`src/rtl/ahb_slave_mux.sv`:
```
// AHB return-path multiplexor.
// Registers the address-phase HSEL as the data-phase select and routes the
// selected slave's HRDATA/HREADYOUT/HRESP back to the master. A built-in
// default slave answers active transfers that decode to no slave with the
// two-cycle ERROR response. HREADY from this block is the bus-wide HREADY.
module ahb_slave_mux #(
  parameter int DATA_WIDTH   = 32,
  parameter int NO_OF_SLAVES = 2
) (
  input  logic                               HCLK,
  input  logic                               HRESETn,
  input  logic [NO_OF_SLAVES-1:0]            HSEL,
  input  logic [1:0]                         HTRANS,
  input  logic [NO_OF_SLAVES*DATA_WIDTH-1:0] HRDATA_S,
  input  logic [NO_OF_SLAVES-1:0]            HREADYOUT_S,
  input  logic [NO_OF_SLAVES-1:0]            HRESP_S,
  output logic [DATA_WIDTH-1:0]              HRDATA,
  output logic                               HREADY,
  output logic                               HRESP
);

  typedef enum logic [1:0] {
    DS_IDLE = 2'd0,
    DS_ERR1 = 2'd1,
    DS_ERR2 = 2'd2
  } ds_state_t;

  ds_state_t                ds_state_q, ds_state_d;
  logic [NO_OF_SLAVES-1:0]  sel_q, sel_d;
  logic                     ds_hready_q, ds_hready_d;
  logic                     ds_hresp_q, ds_hresp_d;

  logic                     unmapped_act;
  logic                     hit;
  logic [DATA_WIDTH-1:0]    mux_rdata;
  logic                     mux_ready;
  logic                     mux_resp;

  // Only HTRANS[1] distinguishes active (NONSEQ/SEQ) from IDLE/BUSY.
  logic unused_htrans0;
  assign unused_htrans0 = HTRANS[0];

  // Active transfer that no slave claims.
  always_comb begin
    unmapped_act = (HSEL == '0) && HTRANS[1];
  end

  // Select capture: a new address phase is accepted only while the bus is ready.
  always_comb begin
    sel_d = HREADY ? HSEL : sel_q;
  end

  // Default-slave next state; its outputs are precomputed from the next state
  // so they come straight from flops.
  always_comb begin
    ds_state_d = ds_state_q;
    case (ds_state_q)
      DS_IDLE: if (HREADY && unmapped_act) ds_state_d = DS_ERR1;
      DS_ERR1: ds_state_d = DS_ERR2;
      // Second error cycle is a ready cycle, so the next address is sampled here.
      DS_ERR2: ds_state_d = unmapped_act ? DS_ERR1 : DS_IDLE;
      default: ds_state_d = DS_IDLE;
    endcase
    ds_hready_d = (ds_state_d != DS_ERR1);
    ds_hresp_d  = (ds_state_d != DS_IDLE);
  end

  // State registers, aborted immediately by reset.
  always_ff @(posedge HCLK or negedge HRESETn) begin
    if (!HRESETn) begin
      sel_q       <= '0;
      ds_state_q  <= DS_IDLE;
      ds_hready_q <= 1'b1;
      ds_hresp_q  <= 1'b0;
    end else begin
      sel_q       <= sel_d;
      ds_state_q  <= ds_state_d;
      ds_hready_q <= ds_hready_d;
      ds_hresp_q  <= ds_hresp_d;
    end
  end

  // Slave mux: scan from the top down so the lowest set select bit wins,
  // giving a deterministic result even for an illegal multi-hot select.
  always_comb begin
    hit       = 1'b0;
    mux_rdata = '0;
    mux_ready = 1'b1;
    mux_resp  = 1'b0;
    for (int i = NO_OF_SLAVES - 1; i >= 0; i--) begin
      if (sel_q[i]) begin
        hit       = 1'b1;
        mux_rdata = HRDATA_S[i*DATA_WIDTH +: DATA_WIDTH];
        mux_ready = HREADYOUT_S[i];
        mux_resp  = HRESP_S[i];
      end
    end
  end

  // Master-facing outputs: selected slave, otherwise the default slave.
  always_comb begin
    if (hit) begin
      HRDATA = mux_rdata;
      HREADY = mux_ready;
      HRESP  = mux_resp;
    end else begin
      HRDATA = '0;
      HREADY = ds_hready_q;
      HRESP  = ds_hresp_q;
    end
  end

endmodule

```
`config.mk`:
```
export PLATFORM = asap7
export DESIGN_NAME = ahb_slave_mux
export DESIGN_NICKNAME = d
export VERILOG_FILES = /design/src/rtl/ahb_slave_mux.sv
export SDC_FILE = /design/constraint.sdc
export NUM_CORES = 1
export LEC_CHECK = 0
export BUFFER_PORTS_ARGS = -buffer_cell BUFx2_ASAP7_75t_R
export CORE_ASPECT_RATIO = 0.7
export CORE_MARGIN = 3
export CORE_UTILIZATION = 34
export CORNER = TC
export CTS_BUF_LIST = BUFx16f_ASAP7_75t_R
export CTS_CLUSTER_SIZE = 28
export DETAILED_ROUTE_END_ITERATION = 10
export PLACE_DENSITY = 0.93
export SLEW_MARGIN = 20
export SYNTH_ARGS = -nofsm -noshare
export SYNTH_HDL_FRONTEND = slang
export SYNTH_SLANG_ARGS = --single-unit
```
`constraint.sdc`:
```
# times in ps, capacitances in fF
create_clock -name HCLK -period 540 [get_ports HCLK]
set_clock_uncertainty 20 [all_clocks]
set_input_delay 54 -clock HCLK [delete_from_list [all_inputs] [get_ports HCLK]]
set_output_delay 54 -clock HCLK [all_outputs]
set_load 1 [all_outputs]
```
==> results of run 1 <==
-- sequential cells by signal, summed over array words and instances, names as in the netlist --
signal	cells
sel_q	2
ds_hresp_q	1
ds_state_q	2
ds_hready_q	1
-- final cells by class --
| class | instances | share of cell area |
|---|---|---|
| tap | 30 | 0.0467 |
| clock buffer | 3 | 0.0514 |
| timing repair buffer | 107 | 0.417 |
| multi-input combinational | 52 | 0.332 |
| tie | 6 | 0.0140 |
| inverter | 7 | 0.0179 |
| sequential | 6 | 0.121 |
-- cell usage in the layout, fill, tap and decap left out --
cell and n:
OR4x1 1, INVx3 1, OA211x2 1, NOR2x1 1
AND2x2 3, BUFx2 107, AO22x1 32, AO221x1 1
AO21x1 4, BUFx16f 3, DFFASRHQNx1 6, OR2x2 2
NOR2x2 1, TIEHIx1 6, AOI211x1 1, OA21x2 1
AND3x1 2, INVx1 6, NAND2x1 2
-- kinds of logic after synthesis --
| kind of cell | Yosys count | share of synthesized area |
|---|---|---|
| compound gates | 40 | 0.540 |
| buf+inv | 14 | 0.0944 |
| simple gates | 12 | 0.119 |
| flops | 6 | 0.241 |
| other cells | 1 | 0.00464 |
-- worst max-delay path by stage --
stage / endpoint / slack [ps] / cells after the start
after detailed placement: HRDATA[8] / 252 / 4
after global routing: HRDATA[7] / 206 / 3
final: HRDATA[7] / 212 / 3
after floorplan: HRDATA[10] / 294 / 4
after global placement: HRDATA[8] / 255 / 4
after CTS: HRDATA[8] / 215 / 4
-- what timing repair did --
action                                  CTS  global route
endpoints found under the setup margin    0             0
endpoints found under the hold margin     6             0
hold buffers                              1             0
-- routing by layer --
metal / share of wire / global-route usage
M6: 0 / 0
M5: 0.30 / 0.0988
M7: 0 / 0
M3: 0.31 / 0.0826
M2: 0.20 / 0.0657
M4: 0.18 / 0.0501
-- power breakdown --
| part | switching (W) | internal [W] | leakage, nW |
|---|---|---|---|
| logic | 0.0000177 | 0.0000245 | 11.1 |
| registers | 0.00000186 | 0.0000115 | 1.02 |
| clock network | 0.00000798 | 0.0000382 | 1.53 |
-- worst register-to-register path, delay by kind of cell (launching register included) --
family / cells / stage delay (ps)
compound gates: 1 / 23
buf+inv: 1 / 44
flops: 1 / 85
simple gates: 2 / 63
-- stage by stage --
step / hold slack (ps) / cells
final: 11.5 / 211
after floorplan: 7.33 / 78
after CTS: 11.4 / 211
after detailed placement: 31.9 / 207
after global placement: 31.1 / 207
after global routing: 12.6 / 211
==> results.toml, run 1 <==
[worst_setup_path]
worstSetupEndpointType = "output port"
regToRegEndpoint = "ds_hresp_q$_DFF_PN0_"
cp.required_ps = 466
arrival_ps = 254
reg2reg_from = "sel_q[0]$_DFFE_PN0P_"
startpoint_type = "register"
crit_slowest_cell = "DFFASRHQNx1"
crit_start = "sel_q[0]$_DFFE_PN0P_"
r2r_cells = 4
crit_type = "register to output port"
critical_path.top_delay_family = "flip-flops"
cp_max_fo = 32
cp_cell_sequence = "AND2x2 > AO22x1 > BUFx2"
cp_num_buf_inv = 1
slowest_delay_ps = 86
timing.reg2reg.setup_slack_ps = 288

[grt]
grt_start_max_net_pins = 36
grt_pass1_vias = 1387
gr-usage-all-layers = 0.0573
grt_pass1_wl_um = 866
grt-ovfl-total = 0

[synthesis]
ys_seq_elements = 6
yosys.cell_count.top_type = "AO22x1"
yosysTopAreaCellShare = 0.446
synthesis.area_um2 = 9.42
ys_seq_area_frac = 0.241
syn_inst = 73
ys_async_sr_fraction = 1.00
syn_avg_cell_area_um2 = 0.129
synth_ff_type = "DFFASRHQNx1"
synth_area_leaders = "AO22x1 45%, DFFASRHQNx1 24%, BUFx2 4.6%, AO21x1 3.7%, AND2x2 2.8%"
yosys_warnings = 1
yosysTopAreaCell = "AO22x1"
yosys-top-cells-count = "32 x AO22x1, 6 x BUFx2, 6 x DFFASRHQNx1, 6 x INVx1, 4 x AO21x1"
synth.distinct_cells = 19

[die]
pin_count = 108
dieArea_um2 = 128
die_height_um = 10.4
rows = 15
start_util = 0.371
core_um2 = 25.4
die_w_um = 12.3

[sta]
slew_viol_final = 0
max_freq_mhz = 3050
grt_setup_unrepaired = "no"
tns_ps = 0
relSlewSlack = 0.724
setup_violations = 0
layout_min_cycle_time_ps = 328
fin_ws_ps = 212
tightest_slew_ps = 88.2
period_share = 0.608
hold_violations = 0

[power]
design_power_total_w = 0.000102
p_per_area_mw_per_mm2 = 5430
peakVddDrop_v = 0.00126
p_leak_nw = 13.7

[clocking]
cts_tree = "built"
numClockSinks = 6
ctsRootBufferMaster = "BUFx16f"
cts-htree-levels = 1
ctsResizeCount = 0
clk_latency_ps = 34
clk_pin_slew_ps = 7
cts_setup_buffers = 0
cts_max_path_buffers = 2
cts-buffers-inserted = 3

[routing]
wirelength_m2_um = 126
vias = 1297
drc_errors = 0
wl_m3_um = 197
first_pass_iters = 3
ant_nets = 0
viasPerCell = 6.15
wl_m4_um = 113
dr.first_iter.drc_count = 42
wl_um = 626
wl_per_cell_um = 2.97

[placed_design]
pre_cts_ws_ps = 252
hpwlAfterDp_um = 573
gp_congestion = 0.550
place_area_um2 = 17.7
numPortBuffers = 106

[layout]
multi_input_area_um2 = 6.21
syn2layout_area_growth_pct = 98.8
drive_gt1_frac = 0.657
nets = 257
finalInstanceArea_um2 = 18.7
fillers = 138
diodes = 0
regArea_um2 = 2.27
final_util = 0.738

[outcome]
status = "complete, no violations"

[run]
drv_cap = 0

[worst_hold_path]
hold_path_class = "input port to asynchronous set/reset pin"
Note: power is estimated with default switching activity, not from simulation.
==> run 2, diff against run 1 <==
CORE_UTILIZATION = 32   (was 34)
PLACE_DENSITY = 0.89   (was 0.93)
clock period = 340 ps   (was 540 ps; I/O delays follow)
==> run 2 against run 1 <==
Compared with the run above: non-clock buffer count increased by 1; clock-buffer cell count unchanged; flip-flop and latch count unchanged; critical path depth increased by 1; sequential power increased by 59%; critical endpoint is now HRDATA[28]; highest routed layer unchanged.
==> results.toml, run 2 (same netlist as run 1, synthesis figures left out) <==
[sta]
grt_setup_unrepaired = "no"
setup_violations = 0
tns_ps = 0
layout_min_cycle_time_ps = 306
period_share = 0.899
slew_viol_final = 0
tightest_slew_ps = 84.9
max_freq_mhz = 3270
hold_violations = 0
relSlewSlack = 0.735

[worst_setup_path]
worstSetupEndpointType = "output port"
crit_type = "register to output port"
arrival_ps = 252
cp.required_ps = 286
r2r_cells = 4
timing.reg2reg.setup_slack_ps = 88
critPathCapture = "HRDATA[28]"
startpoint_type = "register"
regToRegEndpoint = "ds_hresp_q$_DFF_PN0_"
crit_start = "sel_q[1]$_DFFE_PN0P_"
cp_max_fo = 32
reg2reg_from = "sel_q[0]$_DFFE_PN0P_"

[grt]
use_m3 = 0.0770
grt_pass1_vias = 1370
grt_start_max_net_pins = 36
grt-busiest-layer = "M3"
gr-usage-all-layers = 0.0531
grt_pass1_wl_um = 823
use_m4 = 0.0685
grt-ovfl-total = 0
m2_usage = 0.0665

[routing]
viasPerCell = 6.07
wl_um = 597
dr.first_iter.drc_count = 29
vias = 1287
drc_errors = 0
ant_nets = 0
wl_per_cell_um = 2.82
first_pass_iters = 2

[clocking]
cts_tree = "built"
clk_pin_slew_ps = 7
ctsResizeCount = 0
cts-buffers-inserted = 3
cts-htree-levels = 1
cts_hold_buf = 2
numClockSinks = 6
cts_setup_buffers = 0
cts_max_path_buffers = 2
clk_latency_ps = 34
ctsRootBufferMaster = "BUFx16f"

[run]
drv_cap = 0

[power]
p_int_w = 0.000118
sw_frac_of_total = 0.268
p_seq_frac = 0.132
peakVddDrop_v = 0.00232
clockPowerShare = 0.457
p_per_area_mw_per_mm2 = 8570
switchingPower_w = 0.0000432
p_leak_nw = 13.8
pwr-share-comb = 0.411

[die]
die_height_um = 10.5
rows = 15
pin_count = 108
start_util = 0.362
die_w_um = 12.5
dieArea_um2 = 132
core_um2 = 26.0

[worst_hold_path]
hold_path_class = "input port to register"
hold_path_depth = 2

[layout]
nets = 258
stdcell_count = 212
layout_common_cells = "108 x BUFx2, 32 x AO22x1, 6 x INVx1, 6 x DFFASRHQNx1, 6 x TIEHIx1"
syn2layout_area_growth_pct = 99.5
top_regs = "ds_state_q x2, sel_q x2"
mostFrequentLayoutCell = "BUFx2"
diodes = 0
fillers = 129
drive_gt1_frac = 0.659

[outcome]
status = "complete, no violations"

[placed_design]
hpwlAfterDp_um = 544
numPortBuffers = 106
placed_cells = 207
gp_congestion = 0.571
## run 2: cell types whose count changed in the layout (fill, tap and decap cells not counted), sizes merged
cell  before  now
BUF      110  111
## run 2: final cells by class
class | instances | area, µm² | share of cell area
timing repair buffer | 108 | 7.87 | 0.419
multi-input combinational | 52 | 6.21 | 0.330
sequential | 6 | 2.27 | 0.121
clock buffer | 3 | 0.962 | 0.0512
tap | 30 | 0.875 | 0.0465
inverter | 7 | 0.335 | 0.0178
tie | 6 | 0.262 | 0.0140
## run 2: layer usage
layer / share of wire / routed length [µm]
M7: 0 / 0
M3: 0.32 / 192
M6: 0 / 0
M2: 0.23 / 139
M4: 0.25 / 150
M5: 0.19 / 115
## run 2: power by group through the flow
stage / Combinational [W] / Sequential (W) / Clock [W]
final: 0.0000662 / 0.0000212 / 0.0000736
after global routing: 0.0000706 / 0.0000214 / 0.0000753
after CTS: 0.0000679 / 0.0000212 / 0.0000741
after detailed placement: 0.0000674 / 0.0000213 / 0
after global placement: 0.0000662 / 0.0000213 / 0
after floorplan: 0.0000337 / 0.0000201 / 0
## run 2: worst min path at each step
stage	startpoint	end	slack, ps
2_1_floorplan	HRESETn	ds_hready_q$_DFF_PN1_	-13
3_3_place_gp	HRESETn	ds_state_q[0]$_DFF_PN0_	12
3_5_place_dp	HRESETn	ds_state_q[0]$_DFF_PN0_	12
4_1_cts	HSEL[0]	sel_q[0]$_DFFE_PN0P_	4
5_1_grt	HSEL[0]	sel_q[0]$_DFFE_PN0P_	5
6_report	HSEL[0]	sel_q[0]$_DFFE_PN0P_	6
## run 2: per-stage QoR
step | setup slack [ps] | instance area (µm²) | total power, W | hold slack (ps) | utilization
2_1_floorplan | 114 | 9.64 | 0.0000538 | -12.7 | -
3_3_place_gp | 75.8 | 17.7 | 0.0000874 | 12.0 | 0.680
3_5_place_dp | 70.6 | 17.7 | 0.0000887 | 12.1 | 0.680
4_1_cts | 33.1 | 18.8 | 0.000163 | 4.26 | 0.722
5_1_grt | 23.8 | 18.8 | 0.000167 | 4.95 | 0.722
6_report | 34.2 | 18.8 | 0.000161 | 5.62 | 0.722
## run 2: critical path: stages, from the launching register on
cell and delay (ps):
DFFASRHQNx1 80, INVx1 21, AND2x2 54, AO22x1 38
BUFx2 20
==> run 3, diff against run 2 <==
==> constraint.sdc (replaced) <==
# times in ps, capacitances in fF
create_clock -name HCLK -period 340 [get_ports HCLK]
set_clock_uncertainty 20 [all_clocks]
set_input_delay 17 -clock HCLK [delete_from_list [all_inputs] [get_ports HCLK]]
set_output_delay 17 -clock HCLK [all_outputs]
set_load 1 [all_outputs]
==> run 3 against run 2 <==
Compared with the run above: worst hold slack got worse by 3.3 ps; non-clock buffer count rose by 4; sequential share of layout area fell by 0.18 points.
==> results.toml, run 3 (same netlist as run 1, synthesis figures left out) <==
[power]
switchingPower_w = 0.0000436
sw_frac_of_total = 0.269
peakVddDrop_v = 0.00339
clockPowerShare = 0.453
p_leak_nw = 14.0
p_per_area_mw_per_mm2 = 8500
p_int_w = 0.000119
p_seq_frac = 0.131
pwr-share-comb = 0.416

[outcome]
status = "complete, no violations"

[routing]
ant_nets = 0
drc_errors = 0
wl_um = 615
viasPerCell = 5.97
first_pass_iters = 2
wirelength_m2_um = 138
dr.first_iter.drc_count = 15
wl_m4_um = 156
vias = 1289
wl_per_cell_um = 2.85
wl_m3_um = 203

[layout]
drive_gt1_frac = 0.667
final_util = 0.733
mostFrequentLayoutCell = "BUFx2"
layout_common_cells = "112 x BUFx2, 32 x AO22x1, 6 x INVx1, 6 x DFFASRHQNx1, 6 x TIEHIx1"
top_regs = "ds_state_q x2, sel_q x2"
nets = 262
syn2layout_area_growth_pct = 103
diodes = 0
regArea_um2 = 2.27
fillers = 156
finalInstanceArea_um2 = 19.1
multi_input_area_um2 = 6.21
stdcell_count = 216

[die]
dieArea_um2 = 132
start_util = 0.362
pin_count = 108
rows = 15
die_w_um = 12.5
core_um2 = 26.0
die_height_um = 10.5

[sta]
hold_violations = 0
relSlewSlack = 0.730
tightest_slew_ps = 86.4
layout_min_cycle_time_ps = 291
grt_setup_unrepaired = "no"
period_share = 0.855
slew_viol_final = 0
tns_ps = 0
setup_violations = 0
max_freq_mhz = 3440

[grt]
grt_start_max_net_pins = 36
use_m3 = 0.0841
gr-usage-all-layers = 0.0556
grt_pass1_vias = 1429
use_m4 = 0.0731
m2_usage = 0.0667
grt_pass1_wl_um = 856
grt-busiest-layer = "M3"
grt-ovfl-total = 0

[clocking]
cts-buffers-inserted = 3
cts_tree = "built"
clk_latency_ps = 34
numClockSinks = 6
cts_max_path_buffers = 2
clk_pin_slew_ps = 7
ctsRootBufferMaster = "BUFx16f"
cts-htree-levels = 1

[worst_setup_path]
cp_max_fo = 32
cp_cell_sequence = "AND2x2 > AO22x1 > BUFx2"
slowest_delay_ps = 87
timing.reg2reg.setup_slack_ps = 88
crit_slowest_cell = "DFFASRHQNx1"
crit_type = "register to output port"
cp_num_buf_inv = 1
worstSetupEndpointType = "output port"
cp.required_ps = 303
critical_path.top_delay_family = "flip-flops"
startpoint_type = "register"
arrival_ps = 254

[placed_design]
numPortBuffers = 106
placed_cells = 207
place_area_um2 = 17.7
hpwlAfterDp_um = 554
gp_congestion = 0.573

[worst_hold_path]
hold_path_class = "input port to register"

[run]
drv_cap = 0
==> run 3: changes by cell type in the layout (fill, tap and decap cells not counted), sizes merged <==
cell / before / now
BUF: 111 / 115
==> run 3: area by class of cell <==
type / count / share of cell area
timing repair buffer: 112 / 0.428
multi-input combinational: 52 / 0.325
sequential: 6 / 0.119
clock buffer: 3 / 0.0504
tap: 30 / 0.0458
inverter: 7 / 0.0176
tie: 6 / 0.0138
==> run 3: tightest hold or removal path, stage by stage <==
cell and delay [ps]:
BUFx2 15, INVx1 7, OR4x1 15, AOI211x1 12
==> run 3: repair_timing <==
action | in CTS | in global routing
endpoints found under the setup margin | 0 | 0
resized for setup | 0 | 0
hold endpoints to repair | 8 | 0
hold buffers | 6 | 0
setup buffers | 0 | 0
==> run 3: layer usage <==
metal  up-vias  share of wire
M7           -              0
M6           2              0
M5           2           0.19
M4          58           0.25
M3         131           0.33
M2         592           0.22
M1         504              -
==> run 3: power by group through the flow <==
stage                     clock network, W  registers [W]  logic [W]
after floorplan                          0      0.0000201  0.0000337
after global placement                   0      0.0000213  0.0000662
after detailed placement                 0      0.0000213  0.0000675
after CTS                        0.0000739      0.0000212  0.0000689
after global routing             0.0000752      0.0000214  0.0000720
final                            0.0000735      0.0000213  0.0000674
==> run 3: stage by stage <==
step                      hold slack (ps)  setup WS [ps]  total power (W)
after floorplan                     -29.7            131        0.0000538
final                                2.30           49.4         0.000162
after global routing                 3.29           41.5         0.000168
after CTS                            1.40           51.0         0.000164
after global placement              -5.01           92.8        0.0000874
after detailed placement            -5.00           87.9        0.0000888
==> run 3: final timing paths <==
path	start	end	cells past startpoint
max in group asynchronous	HRESETn	ds_hready_q$_DFF_PN1_	4
max	sel_q[0]$_DFFE_PN0P_	HRDATA[25]	3
min reg2reg	ds_state_q[0]$_DFF_PN0_	ds_state_q[1]$_DFF_PN0_	2
min in group asynchronous	HRESETn	ds_state_q[0]$_DFF_PN0_	4
max reg2reg	sel_q[0]$_DFFE_PN0P_	ds_hresp_q$_DFF_PN0_	4
min	HTRANS[1]	ds_state_q[0]$_DFF_PN0_	4
